<file path="src/rtl/ddfs_sweep_controller.sv">
// Linear frequency sweep sequencer feeding the DDFS converter freq input.
// Ports: clk, rst_n, start/abort pulses, repeat_en plus sweep config
//    (f_start, f_stop, f_step, dwell) in; freq_out, freq_valid, busy,
//    done, err out (all registered).
module ddfs_sweep_controller #(
   parameter int FREQ_W   = 23,
   parameter int MAX_FREQ = 5000000,
   parameter int DWELL_W  = 32
) (
   input  logic               clk,
   input  logic               rst_n,
   input  logic               start,
   input  logic               abort,
   input  logic               repeat_en,
   input  logic [FREQ_W-1:0]  f_start,
   input  logic [FREQ_W-1:0]  f_stop,
   input  logic [FREQ_W-1:0]  f_step,
   input  logic [DWELL_W-1:0] dwell,
   output logic [FREQ_W-1:0]  freq_out,
   output logic               freq_valid,
   output logic               busy,
   output logic               done,
   output logic               err
);

   typedef enum logic [2:0] {
      S_IDLE,
      S_CHECK,
      S_DWELL,
      S_STEP,
      S_DONE
   } state_t;

   localparam logic [FREQ_W:0] MAX_V = (FREQ_W+1)'(MAX_FREQ);

   state_t state_q, state_d;

   logic [FREQ_W-1:0]  start_q, start_d;
   logic [FREQ_W-1:0]  stop_q, stop_d;
   logic [FREQ_W-1:0]  step_q, step_d;
   logic [DWELL_W-1:0] dwell_q, dwell_d;
   logic               rep_q, rep_d;
   logic               up_q, up_d;
   logic [DWELL_W-1:0] cnt_q, cnt_d;
   logic [FREQ_W-1:0]  freq_q, freq_d;
   logic               valid_q, valid_d;
   logic               done_q, done_d;
   logic               err_q, err_d;

   logic [FREQ_W:0]    sum;
   logic [FREQ_W-1:0]  diff;
   logic [FREQ_W-1:0]  up_next;
   logic [FREQ_W-1:0]  dn_next;
   logic               cfg_bad;
   logic [DWELL_W-1:0] reload;

   // Extra sum bit keeps the up step from wrapping near the top of range.
   assign sum     = {1'b0, freq_q} + {1'b0, step_q};
   assign up_next = (sum >= {1'b0, stop_q}) ? stop_q
                                            : sum[FREQ_W-1:0];

   // Down sweeps always sit at or above stop, so diff cannot underflow;
   // comparing it with the step avoids subtracting past stop.
   assign diff    = freq_q - stop_q;
   assign dn_next = (diff <= step_q) ? stop_q : freq_q - step_q;

   assign cfg_bad = ({1'b0, start_q} > MAX_V)
                 || ({1'b0, stop_q} > MAX_V)
                 || (step_q == '0)
                 || (dwell_q == '0);

   assign reload  = dwell_q - DWELL_W'(1);

   always_comb begin
      state_d = state_q;
      start_d = start_q;
      stop_d  = stop_q;
      step_d  = step_q;
      dwell_d = dwell_q;
      rep_d   = rep_q;
      up_d    = up_q;
      cnt_d   = cnt_q;
      freq_d  = freq_q;
      valid_d = 1'b0;
      done_d  = 1'b0;
      err_d   = err_q;

      if (abort) begin
         state_d = S_IDLE;
      end else begin
         unique case (state_q)
            S_IDLE: begin
               if (start) begin
                  start_d = f_start;
                  stop_d  = f_stop;
                  step_d  = f_step;
                  dwell_d = dwell;
                  rep_d   = repeat_en;
                  err_d   = 1'b0;
                  state_d = S_CHECK;
               end
            end
            S_CHECK: begin
               if (cfg_bad) begin
                  err_d   = 1'b1;
                  state_d = S_IDLE;
               end else begin
                  freq_d  = start_q;
                  valid_d = 1'b1;
                  cnt_d   = reload;
                  up_d    = (stop_q >= start_q);
                  state_d = S_DWELL;
               end
            end
            S_DWELL: begin
               if (cnt_q == '0) begin
                  state_d = S_STEP;
               end else begin
                  cnt_d = cnt_q - DWELL_W'(1);
               end
            end
            S_STEP: begin
               if (freq_q == stop_q) begin
                  if (rep_q) begin
                     freq_d  = start_q;
                     valid_d = 1'b1;
                     cnt_d   = reload;
                     state_d = S_DWELL;
                  end else begin
                     done_d  = 1'b1;
                     state_d = S_DONE;
                  end
               end else begin
                  freq_d  = up_q ? up_next : dn_next;
                  valid_d = 1'b1;
                  cnt_d   = reload;
                  state_d = S_DWELL;
               end
            end
            S_DONE: begin
               state_d = S_IDLE;
            end
            default: begin
               state_d = S_IDLE;
            end
         endcase
      end
   end

   always_ff @(posedge clk or negedge rst_n) begin
      if (!rst_n) begin
         state_q <= S_IDLE;
         start_q <= '0;
         stop_q  <= '0;
         step_q  <= '0;
         dwell_q <= '0;
         rep_q   <= 1'b0;
         up_q    <= 1'b0;
         cnt_q   <= '0;
         freq_q  <= '0;
         valid_q <= 1'b0;
         done_q  <= 1'b0;
         err_q   <= 1'b0;
      end else begin
         state_q <= state_d;
         start_q <= start_d;
         stop_q  <= stop_d;
         step_q  <= step_d;
         dwell_q <= dwell_d;
         rep_q   <= rep_d;
         up_q    <= up_d;
         cnt_q   <= cnt_d;
         freq_q  <= freq_d;
         valid_q <= valid_d;
         done_q  <= done_d;
         err_q   <= err_d;
      end
   end

   assign freq_out   = freq_q;
   assign freq_valid = valid_q;
   assign done       = done_q;
   assign err        = err_q;
   assign busy       = (state_q != S_IDLE);

endmodule

</file>
<file path="config.mk">
export PLATFORM = asap7
export DESIGN_NAME = ddfs_sweep_controller
export DESIGN_NICKNAME = d
export VERILOG_FILES = /design/src/rtl/ddfs_sweep_controller.sv
export SDC_FILE = /design/constraint.sdc
export NUM_CORES = 1
export LEC_CHECK = 0
export BUFFER_PORTS_ARGS = -buffer_cell BUFx3_ASAP7_75t_R
export CAP_MARGIN = 20
export CORE_MARGIN = 2
export CORE_UTILIZATION = 62
export CORNER = TC
export CTS_CLUSTER_DIAMETER = 25
export CTS_CLUSTER_SIZE = 20
export DETAILED_ROUTE_END_ITERATION = 16
export PLACE_DENSITY_LB_ADDON = 0.05
export SETUP_SLACK_MARGIN = 50.0
export SYNTH_ARGS = -nofsm -noshare
export SYNTH_HDL_FRONTEND = slang
export SYNTH_SLANG_ARGS = --single-unit
</file>
<file path="constraint.sdc">
# times in ps, capacitances in fF
create_clock -name clk -period 786 [get_ports clk]
set_clock_uncertainty 15 [all_clocks]
set_input_delay 78.6 -clock clk [delete_from_list [all_inputs] [get_ports clk]]
set_output_delay 78.6 -clock clk [all_outputs]
set_load 5 [all_outputs]
</file>
* After elaboration in Yosys (flattened, before gate mapping)
Index checks and enable logic that the tools add are counted.
** Storage, ports and cells
- Bits in registers :: 164
- Input port bits :: 106
- Output and inout bits :: 27
- Word-level logic and storage cells :: 83
** Cells by class
- Add/sub/neg operators :: 5
- Order comparisons :: 5
- Equal/unequal tests :: 11
- Muxes and demuxes :: 31
- Bitwise gates (word level) :: 2
- Reductions and logical operators :: 17
** Operator list (count)
- $mux 23 :: 6
- $mux 32 :: 4
- $pmux 32 s3 :: 1
- $logic_not 32->1 :: 2
- $sub 32x1->32 const B :: 2
- $gt 23x23->1 const B :: 2
- $pmux 23 s2 :: 1
- $sub 23x23->23 :: 2
- $add 23x23->24 :: 1
- $ge 24x23->1 :: 1
- $eq 23x23->1 :: 1
- $ge 23x23->1 :: 1
- $le 23x23->1 :: 1
- $logic_not 23->1 :: 1
- $mux 3 :: 5
- $pmux 3 s4 :: 1
- $mux 1 :: 10
- $ne 3x3->1 const B :: 3
- $ne 2x2->1 const B :: 4
- $reduce_and 4->1 :: 2
- $eq 3x2->1 const B :: 2
- $reduce_and 3->1 :: 2
- $reduce_bool 3->1 :: 2
- $reduce_and 5->1 :: 1
- other kinds (8) :: 13

* Logic depth before layout (Yosys ltp)
Gate-level depths: netlist (run 1).
- Depth in word-level cells :: 7
- Gate-level depth with buffers :: 19
- Gate-level depth less buffers :: 17

* Least setup slack after synthesis (run 1)
No wires, ideal clock.
- Kind :: register to register
- Start :: register stop_q[0]
- End :: register freq_q[1] (netlist: freq_out[1])
- Setup time :: 19.0 ps
- Arrival time :: 592.4 ps
- Data required time :: 752.0 ps
- Slack :: 159.5 ps
- Cell stages (with the launch flop) :: 19
- Buffers on the path :: 2
- Clock period less this slack :: 626.5 ps
- Cell sequence :: DFFASRHQNx1 BUFx2 INVx1 AND2x2 FAx1 MAJx2 OA21x2 AO22x1 AO221x1 AO21x1 AO21x1 XOR2x2 AND4x1 AND5x2 AND5x2 BUFx2 OA211x2 AO21x1 OA31x2
** On the way
- Longest elaborated chain between the ends :: 6
- Elaborated cells between the ends (all ways) :: 16
- Classes of those cells :: 1 x add/sub; 3 x order compare; 3 x eq/ne; 5 x mux; 4 x reduce/logical
** RTL lines
- start: declaration :: RTL line 39 : logic [FREQ_W-1:0] stop_q, stop_d;
- start signal: assignment :: RTL line 167 : stop_q <= stop_d;
- $sub 23x23->23 or $gt 23x23->1 (tied branches) :: RTL line 64, 68
- $le 23x23->1 or $logic_or 1x1->1 (tied branches) :: RTL line 65, 68
- $mux 23 or $logic_or 1x1->1 (tied branches) :: RTL line 65, 69
- $mux 23 or $logic_or 1x1->1 (tied branches) :: RTL line 134, 70
- $mux 23 or $ne 2x2->1 (tied branches)
- $pmux 23 s2 or $reduce_and 4->1 (tied branches)
- end signal: assignment :: RTL line 173 : freq_q <= freq_d;
- end: declaration :: RTL line 45 : logic [FREQ_W-1:0] freq_q, freq_d;
Parallel ways exist; a longest one is shown, timed or not.
A chain may end at the register's enable or synchronous reset.

* Final worst setup path (run 1)
- Start :: register stop_q[0]
- End :: register freq_q[4] (netlist: freq_out[4])
Same word-level chain as after synthesis.

==> out/qor.csv, run 1 <==
metric,value,unit
row_count,70,
drc_errors,0,
grt-ovfl-total,0,
crit_path_max_incr_delay,87,ps
start_util,63.0,%
power_density,10600,mW/mm^2
rsz0062_at_grt,no,
path_class,flop to flop,
p_leak,185,nW
grt_pass1_wl,9.00,mm
routedWlPerCell,2.68,um
path_clk_slew,24,ps
numCtsBuffers,17,
hpwlAfterDp,4.46,mm
yosysUniqueCellTypes,48,
p_total,2.72,mW
port_buffers,132,
dieArea,535,sq um
gp_congestion,0.653,
min_period_over_period,91.9,%
yosysTopAreaCell,DFFASRHQNx1,
cts_num_sinks,164,
synth_flop_cell,DFFASRHQNx1,
status,completed,
drive_gt1_share,43.1,%
syn-instance-count,1770,
cts_root_buf,BUFx4,
synthTopCellsByCount,"AO21x1, DFFASRHQNx1, AND2x2",
postRouteAntennaNets,0,
fin_setup_tns,0,ps
drtIter0Drc,558,
nets,2198,
via_per_inst,8.33,
finalHoldViolations,0,
start_kind,flop,
synth_area,227,sq um
vias,18700,
ir_drop,3.36,mV
synthArstFlopShare,100,%
post-cts-setup-buffer-count,0,
worstPathRequired,853,ps
netlist.area_leader.share,27.4,%
grt_usage,13.0,%
core-area,360,sq um
setup_viol,0,
io_pins,133,
crit_chain,INVx1 > AND2x2 > FAx1 > MAJx2 > OA21x2 > AO22x1 > AO221x1 > AO21x1 > AO21x1 > XOR2x2 > AND4x1 > AND5x2 > AND5x2 > NOR2x1 > BUFx3 > OA211x2 > OA21x2,
die_w,23.1,um
maxSlewHeadroom,19.8,%
clk_latency,92,ps
cts_tree,built,
cp_slowest_cell,DFFASRHQNx1,
finalMaxSlewViolations,0,
max_freq,1.38,GHz
endpoint_kind,flop,
first_global_vias,16400,
hold_path.class,primary input to flop,
max-clock-path-buffers,2,
die_height,23.1,um
avgSynthCellArea,0.128,sq um
n_fill_cell,2000,
yosys.cell_count.top_type,AO21x1,
grt_max_degree,91,
cts_resized,0,
fin_crit,723,ps
drt-pass1-iter-count,6,
wl,6.01,mm
cap_violations,0,
critPathMaxFanout,23,
synth_area_leaders,"DFFASRHQNx1, AO21x1, XNOR2x2",
worst_pin_slew,257,ps
cts_htree_levels,4,
synth_seq_cells,164,
area_growth,13.1,%
diodes,0,
ys_seq_area_share,27.4,%
synth_warnings,1,
cp_data_arrival_time,789,ps
-- kinds of logic after synthesis --
family	count (synthesis)	share of synthesized area, %
AND/OR/NAND/NOR	598	24.1
AO/OA/AOI/OAI	554	27.1
buffers and inverters	229	6.37
flip-flops	164	27.4
XOR/XNOR	158	11.2
adder cells (fa/ha/maj)	66	3.91
other	1	0.0193
-- metal layers --
layer	part of all wire [%]	wire length (um)	up-vias	track usage, %
M1	-	-	6708	-
M2	33	2000	10300	29.1
M3	50	3020	1476	27.4
M4	12	749	186	3.34
M5	3.8	231	4	3.34
M6	0.050	3	0	0
M7	0	0	-	0
-- registers in the layout, summed over array words and instances, names as in the netlist --
register / count
stop_q: 23
rep_q: 1
cnt_q: 32
freq_valid: 1
state_q: 3
err: 1
dwell_q: 32
start_q: 23
done: 1
up_q: 1
step_q: 23
freq_out: 23
-- path summary, 6_finish.rpt --
| kind | end | slack, ps | start | cells after the start |
|---|---|---|---|---|
| min | start_q[22] | 5 | f_start[22] | 3 |
| min reg2reg | cnt_q[31] | 49 | cnt_q[31] | 1 |
| max | freq_out[4] | 63 | stop_q[0] | 17 |
| max in group asynchronous | step_q[7] | 572 | rst_n | 2 |
| min in group asynchronous | step_q[19] | 8 | rst_n | 1 |
| max reg2reg | freq_out[4] | 63 | stop_q[0] | 17 |
-- through the flow --
step,instance area (sq um),hold WS [ps],worst slack (ps),instances,util [%]
final,257,4.92,63.3,2242,71.3
after global routing,257,1.46,53.7,2242,71.3
after CTS,257,4.64,57.5,2241,71.3
after detailed placement,243,48.9,64.4,2108,67.5
after global placement,243,48.9,73.4,2108,67.5
after floorplan,234,42.4,160,1933,-
-- worst max-delay path: cells and delay by family (launching register included) --
kind | cells | cell delay, ps
AOI/OAI and AO/OA | 7 | 237
and+or+nand+nor | 5 | 192
DFF | 1 | 87
adders and majority gates | 2 | 66
buffers and inverters | 2 | 63
xor gates and xnor gates | 1 | 39
-- layout make-up --
type                       instances  area, sq um  area share [%]
sequential                       164         62.2            24.2
tap                              140         4.08            1.59
inverter                         102         4.69            1.83
clock inverter                    11         2.07           0.806
clock buffer                      21         4.16            1.62
multi-input combinational       1377          151            58.6
tie                              164         7.17            2.79
timing repair buffer             263         22.1            8.59
-- power breakdown --
part	total, mW	internal, mW	leakage (nW)	switching, mW
combinational	1.99	1.03	149	0.953
sequential	0.502	0.342	28.7	0.160
clock	0.232	0.119	7.83	0.113
-- cells in the final DEF, fill, tap and decap left out, drive strengths merged, types with 42 or more instances in the layout --
cell	synthesis	layout
AND2	137	137
AND3	99	99
AND4	42	42
AO21	223	223
AOI21	42	42
BUF	127	284
DFFASRHQN	164	164
INV	102	109
MAJ	63	63
NAND2	115	115
NOR2	84	84
OA21	95	95
OA211	58	58
OR2	46	46
TIEHI	1	164
XNOR2	106	106
XOR2	52	52
-- timing repair --
| action | 4_1_cts | 5_1_grt |
|---|---|---|
| endpoints found under the hold margin | 101 | 0 |
| endpoints found under the setup margin | 0 | 11 |
| hold buffers | 101 | 0 |
Power figures use the tool's default switching activity.
==> inputs of run 2 (changes only) <==
--- a/config.mk
+++ b/config.mk
@@ -5,10 +5,11 @@
 export SDC_FILE = /design/constraint.sdc
 export NUM_CORES = 1
 export LEC_CHECK = 0
+export ABC_AREA = 1
 export BUFFER_PORTS_ARGS = -buffer_cell BUFx3_ASAP7_75t_R
 export CAP_MARGIN = 20
 export CORE_MARGIN = 2
-export CORE_UTILIZATION = 62
+export CORE_UTILIZATION = 63
 export CORNER = TC
 export CTS_CLUSTER_DIAMETER = 25
 export CTS_CLUSTER_SIZE = 20
==> run 2 against run 1 <==
Die area is 11% higher; sequential share of layout area is 3.3 points lower; sequential power is 5.8% higher; first-iteration DRC count is 27% lower; largest power group unchanged.
==> out/qor.csv, run 2 <==
metric,value,unit,change
rsz0062_at_grt,no,,unchanged
grt_pass1_wl,9.67,mm,was 9.00 mm
synthTopCellsByCount,"NOR2x1, INVx1, OAI21x1",,"was AO21x1, DFFASRHQNx1, AND2x2"
cp_num_buf_inv,4,,was 2
setup_viol,0,,unchanged
yosysUniqueCellTypes,45,,was 48
yosysTopAreaCell,DFFASRHQNx1,,unchanged
power_density,11300,mW/mm^2,was 10600 mW/mm^2
grt_max_degree,124,,was 91
synth_area,263,sq um,was 227 sq um
avgSynthCellArea,0.118,sq um,was 0.128 sq um
die_w,24.4,um,was 23.1 um
endpoint_kind,flop,,unchanged
dp_cells,2585,,was 2108
cp_data_arrival_time,742,ps,was 789 ps
fin_setup_tns,0,ps,unchanged
via_per_inst,7.25,,was 8.33
ir_drop,9.13,mV,was 3.36 mV
crit_top_cell,NOR2x1,,
gp_congestion,0.677,,was 0.653
cts_resized,0,,unchanged
crit_path_max_incr_delay,100,ps,was 87 ps
clk_latency,94,ps,was 92 ps
cts_root_buf,BUFx4,,unchanged
nets,2763,,was 2198
instances_no_fill,2817,,was 2242
hpwlAfterDp,4.94,mm,was 4.46 mm
place_ws,118,ps,was 64.4 ps
final_area,298,sq um,was 257 sq um
start_kind,flop,,unchanged
drt-pass1-iter-count,4,,was 6
numCtsBuffers,17,,unchanged
yosys.cell_count.top_type,NOR2x1,,was AO21x1
io_pins,133,,unchanged
port_buffers,132,,unchanged
die_height,24.4,um,was 23.1 um
worstPathRequired,842,ps,was 853 ps
fin_crit,686,ps,was 723 ps
maxSlewHeadroom,5.26,%,was 19.8%
finalHoldViolations,0,,unchanged
grt_usage,12.6,%,was 13.0%
drtIter0Drc,409,,was 558
cts_tree,built,,unchanged
worst_slack,100,ps,was 63.3 ps
cp_slowest_cell,DFFASRHQNx1,,unchanged
synth_comb_area_leader,simple AND/OR/NAND/NOR gates,,was compound AO/OA/AOI/OAI gates
path_clk_slew,20,ps,was 24 ps
max_freq,1.46,GHz,was 1.38 GHz
core-area,412,sq um,was 360 sq um
reg.largest.list,"cnt_q x32, dwell_q x32",,unchanged
ys_seq_area_share,23.6,%,was 27.4%
synth_flop_cell,DFFASRHQNx1,,unchanged
yosys.area_share.xor_xnor,7.21,%,was 11.2%
cts_htree_levels,4,,unchanged
p_leak,205,nW,was 185 nW
synth_warnings,1,,unchanged
cp_top_family,simple AND/OR/NAND/NOR gates,,was compound AO/OA/AOI/OAI gates
diodes,0,,unchanged
worst_pin_slew,303,ps,was 257 ps
drive_gt1_share,26.3,%,was 43.1%
postPlaceCellArea,277,sq um,was 243 sq um
final_common_cell,NOR2x1,,was AO21x1
p_total,3.37,mW,was 2.72 mW
status,completed,,unchanged
routedWlPerCell,2.24,um,was 2.68 um
min_period_over_period,87.3,%,was 91.9%
final_cell_mix,"NOR2x1, INVx1, OAI21x1",,"was AO21x1, DFFASRHQNx1, TIEHIx1"
synth_compound_area_share,27.1,%,about the same
cp.depth,21,,was 17
vias,20400,,was 18.7k
finalMaxSlewViolations,0,,unchanged
wl,6.31,mm,was 6.01 mm
hold_buffers,151,,was 101
holdPathStages,3,,unchanged
row_count,75,,was 70
dieArea,597,sq um,was 535 sq um
worst_r2r_path_depth,21,,was 17
first_global_vias,18700,,was 16.4k
synth_seq_cells,164,,unchanged
yosys.area_share.simple,31.7,%,was 24.1%
cts_num_sinks,164,,unchanged
path_class,flop to flop,,unchanged
synthArstFlopShare,100,%,unchanged
grt-ovfl-total,0,,unchanged
max-clock-path-buffers,2,,unchanged
start_util,63.8,%,was 63.0%
drc_errors,0,,unchanged
critPathMaxFanout,16,,was 23
hold_path.class,primary input to flop,,unchanged
postRouteAntennaNets,0,,unchanged
synth_area_leaders,"DFFASRHQNx1, NOR2x1, OAI21x1",,"was DFFASRHQNx1, AO21x1, XNOR2x2"
hold_ws,7.46,ps,was 4.92 ps
area_growth,13.3,%,was 13.1%
synthAdderAreaFrac,0.882,%,was 3.91%
post-cts-setup-buffer-count,0,,unchanged
fin_util,72.3,%,was 71.3%
syn-instance-count,2237,,was 1770
netlist.area_leader.share,23.6,%,was 27.4%
crit_chain,INVx4 > FAx1 > INVx1 > NOR2x1 > OAI21x1 > OAI21x1 > NAND2x1 > AOI21x1 > NOR2x1 > XOR2x2 > NOR2x1 > NAND3x1 > INVx2 > NAND2x2 > NOR2x1 > AOI21x1 > BUFx3 > NOR2x1 > NOR2x1 > OAI21x1 > NAND2x2,,was INVx1 > AND2x2 > FAx1 > MAJx2 > OA21x2 > AO22x1 > AO221x1 > AO21x1 > AO21x1 > XOR2x2 > AND4x1 > AND5x2 > AND5x2 > NOR2x1 > BUFx3 > OA211x2 > OA21x2
cap_violations,0,,unchanged
[run 2: power by group]
group          switching, mW  total (mW)  internal, mW
Sequential             0.178       0.531         0.353
Clock                  0.119       0.227         0.108
Combinational           1.58        2.61          1.03
[run 2: final timing paths]
check | slack [ps] | endpoint | startpoint
hold reg to reg | 44 | cnt_q[8] | cnt_q[8]
max in group asynchronous | 584 | dwell_q[1] | rst_n
setup / recovery | 100 | freq_out[5] | stop_q[1]
hold / removal | 7 | start_q[8] | f_start[8]
setup reg to reg | 100 | freq_out[5] | stop_q[1]
min in group asynchronous | 17 | step_q[14] | rst_n
[run 2: cell families after synthesis]
group / Yosys count
AOI/OAI and AO/OA: 656
xor gates and xnor gates: 118
adders and majority gates: 16
buffers and inverters: 418
DFF: 164
other: 1
and+or+nand+nor: 864
[run 2: tightest hold or removal path, delay by kind of cell]
family / cells / cell delay (ps)
AOI/OAI and AO/OA: 1 / 20
buffers and inverters: 2 / 31
[run 2: layout make-up]
class / instances / area, sq um
multi-input combinational: 1654 / 176
tap: 150 / 4.37
clock buffer: 18 / 3.57
timing repair buffer: 362 / 29.1
tie: 164 / 7.17
clock inverter: 14 / 2.43
sequential: 164 / 62.2
inverter: 291 / 13.3
fill: 2211 / 114
[run 2: routing by layer]
layer	GRT usage, %	vias to the layer above	wire length (um)
M2	28.4	11200	2170
M3	26.9	1207	3250
M6	0	2	0
M5	2.57	2	189
M4	3.34	142	699
M7	0	-	0
M1	-	7893	-
==> inputs of run 3 (changes only) <==
--- a/config.mk
+++ b/config.mk
@@ -8,9 +8,12 @@
 export ABC_AREA = 1
 export BUFFER_PORTS_ARGS = -buffer_cell BUFx3_ASAP7_75t_R
 export CAP_MARGIN = 20
+export CELL_PAD_IN_SITES_DETAIL_PLACEMENT = 1
+export CELL_PAD_IN_SITES_GLOBAL_PLACEMENT = 1
 export CORE_MARGIN = 2
-export CORE_UTILIZATION = 63
+export CORE_UTILIZATION = 50
 export CORNER = TC
+export CTS_BUF_LIST = BUFx4_ASAP7_75t_R BUFx8_ASAP7_75t_R
 export CTS_CLUSTER_DIAMETER = 25
 export CTS_CLUSTER_SIZE = 20
 export DETAILED_ROUTE_END_ITERATION = 16
==> run 3 against run 2 <==
Wire length is 5.9% higher; die area is 22% higher; via count is 4.4% lower; power is 0.84% lower; worst hold slack worse by 4.9 ps; design area is 4.8% lower; critical path depth stayed put; largest cell class unchanged.
==> out/qor.csv, run 3 (synthesis gave the netlist of run 2 again) <==
metric,value,unit,change
status,completed,,unchanged
n_fill_cell,3937,,was 2211
rsz0062_at_grt,no,,unchanged
numCtsBuffers,17,,unchanged
die_height,26.9,um,was 24.4 um
cts_tree,built,,unchanged
diodes,0,,unchanged
rr_startpoint,stop_q[1],,unchanged
fin_util,54.7,%,was 72.3%
vias,19500,,was 20.4k
wl_m2,2.54,mm,was 2.17 mm
via_per_inst,7.42,,was 7.25
p_switching,1.88,mW,about the same
nets,2561,,was 2763
swShare,56.2,%,was 55.7%
max_freq,1.47,GHz,was 1.46 GHz
p_comb_share,78.3,%,was 77.5%
grt_pass1_wl,10.3,mm,was 9.67 mm
crit_top_cell,NOR2x1,,unchanged
endpoint_kind,flop,,unchanged
reg.largest.list,"cnt_q x32, dwell_q x32",,unchanged
drt-pass1-iter-count,4,,unchanged
p_leak,190,nW,was 205 nW
m4_length,506,um,was 699 um
die_w,26.9,um,was 24.4 um
final_cell_mix,"NOR2x1, INVx1, OAI21x1",,unchanged
path_clk_slew,20,ps,about the same
p_total,3.34,mW,was 3.37 mW
cp_top_family,simple AND/OR/NAND/NOR gates,,unchanged
cts_htree_levels,4,,unchanged
finalMaxSlewViolations,0,,unchanged
grt_usage,11.1,%,was 12.6%
critPathMaxFanout,15,,was 16
first_global_vias,18700,,about the same
postRouteAntennaNets,0,,unchanged
maxSlewHeadroom,28.1,%,was 5.26%
p_int,1.46,mW,was 1.49 mW
start_util,50.8,%,was 63.8%
crit_chain,INVx4 > FAx1 > INVx1 > NOR2x1 > OAI21x1 > NOR2x1 > INVx1 > AND3x1 > OAI21x1 > NAND2x1 > NOR2x1 > NAND2x1 > NOR2x1 > NOR2x1 > NOR2x1 > OAI21x1 > BUFx6f > OAI21x1 > NOR2x1 > OAI21x1 > NAND2x2,,was INVx4 > FAx1 > INVx1 > NOR2x1 > OAI21x1 > OAI21x1 > NAND2x1 > AOI21x1 > NOR2x1 > XOR2x2 > NOR2x1 > NAND3x1 > INVx2 > NAND2x2 > NOR2x1 > AOI21x1 > BUFx3 > NOR2x1 > NOR2x1 > OAI21x1 > NAND2x2
io_pins,133,,unchanged
cts_root_buf,BUFx8,,was BUFx4
final_area,284,sq um,was 298 sq um
hold_ws,2.51,ps,was 7.46 ps
cp_data_arrival_time,717,ps,was 742 ps
core-area,518,sq um,was 412 sq um
crit_path_max_incr_delay,99,ps,was 100 ps
path_class,flop to flop,,unchanged
multiInputGateArea,176,sq um,unchanged
ir_drop,3.51,mV,was 9.13 mV
gp_congestion,0.570,,was 0.677
drc_errors,0,,unchanged
fin_crit,681,ps,was 686 ps
cp_slowest_cell,DFFASRHQNx1,,unchanged
finalHoldViolations,0,,unchanged
hpwlAfterDp,5.45,mm,was 4.94 mm
worst_pin_slew,230,ps,was 303 ps
setup_viol,0,,unchanged
drtIter0Drc,352,,was 409
postPlaceCellArea,278,sq um,was 277 sq um
hold_path.class,primary input to asynchronous set/reset pin,,was primary input to flop
min_period_over_period,86.6,%,was 87.3%
cap_violations,0,,unchanged
max-clock-path-buffers,2,,unchanged
fin_setup_tns,0,ps,unchanged
hold_buffers,0,,was 151
cts_num_sinks,164,,unchanged
dieArea,725,sq um,was 597 sq um
clk_latency,72,ps,was 94 ps
m3_length,3.46,mm,was 3.25 mm
routedWlPerCell,2.54,um,was 2.24 um
drive_gt1_share,20.3,%,was 26.3%
wl,6.68,mm,was 6.31 mm
startpoint,stop_q[1],,unchanged
post-cts-setup-buffer-count,0,,unchanged
start_kind,flop,,unchanged
seqPwrFrac,15.8,%,about the same
power_density,11800,mW/mm^2,was 11300 mW/mm^2
final_common_cell,NOR2x1,,unchanged
cts_resized,0,,unchanged
worstPathRequired,822,ps,was 842 ps
grt_max_degree,103,,was 124
cp_num_buf_inv,4,,unchanged
area_growth,7.84,%,was 13.3%
grt-ovfl-total,0,,unchanged
seq_area,62.2,sq um,unchanged
pwr-share-clk,5.9,%,was 6.7%
row_count,84,,was 75
port_buffers,132,,unchanged
==> run 3: cell count changes in the layout (fill, tap and decap cells not counted), moves of 2 or more <==
cell / change
BUFx2: -200
BUFx8: +18
BUFx10: -17
BUFx3: -6
BUFx6f: +4
CKINVDCx5p33: +3
INVx6: -3
BUFx4: -2
INVx2: +2
INVx5: -2
==> run 3: metrics by stage <==
stage,worst slack (ps),instances
after floorplan,227,2400
after global placement,129,2601
after detailed placement,114,2601
after CTS,113,2633
after global routing,80.7,2633
final,105,2633
==> run 3: worst register-to-register path, stage by stage, from the launching register on <==
cell and delay (ps):
DFFASRHQNx1 99, INVx4 37, FAx1 40, INVx1 30, NOR2x1 19, OAI21x1 26, NOR2x1 32, INVx1 20
AND3x1 34, OAI21x1 20, NAND2x1 23, NOR2x1 16, NAND2x1 23, NOR2x1 20, NOR2x1 17, NOR2x1 13
OAI21x1 55, BUFx6f 50, OAI21x1 26, NOR2x1 18, OAI21x1 16, NAND2x2 13
==> run 3: area by class of cell <==
| cell class | count | share of cell area (%) |
|---|---|---|
| tie | 164 | 2.53 |
| sequential | 164 | 21.9 |
| multi-input combinational | 1654 | 62.0 |
| inverter | 291 | 4.67 |
| clock inverter | 14 | 0.854 |
| timing repair buffer | 160 | 5.13 |
| clock buffer | 18 | 1.11 |
| tap | 168 | 1.73 |
==> run 3: power groups by stage <==
stage | Combinational [mW] | Clock, mW | Sequential, mW
after global routing | 2.74 | 0.209 | 0.537
after CTS | 2.62 | 0.200 | 0.527
after floorplan | 2.46 | 0 | 0.427
final | 2.61 | 0.197 | 0.529
after detailed placement | 2.61 | 0 | 0.532
after global placement | 2.57 | 0 | 0.530
==> run 3: metal layers <==
layer  GRT usage [%]  share of wire, %  up-vias
M7                 0                 0        -
M6                 0                 0        0
M5              2.40               2.8        0
M4              2.63               7.6      129
M3              23.8                52      835
M2              24.7                38    11100
M1                 -                 -     7489
==> run 3: worst paths after layout <==
check,slack [ps],end,depth (start not counted)
max,105,freq_out[5],21
min,3,step_q[2],1
max reg2reg,105,freq_out[5],21
min reg2reg,42,err,1
max in group asynchronous,577,cnt_q[0],2
min in group clk,6,state_q[2],2
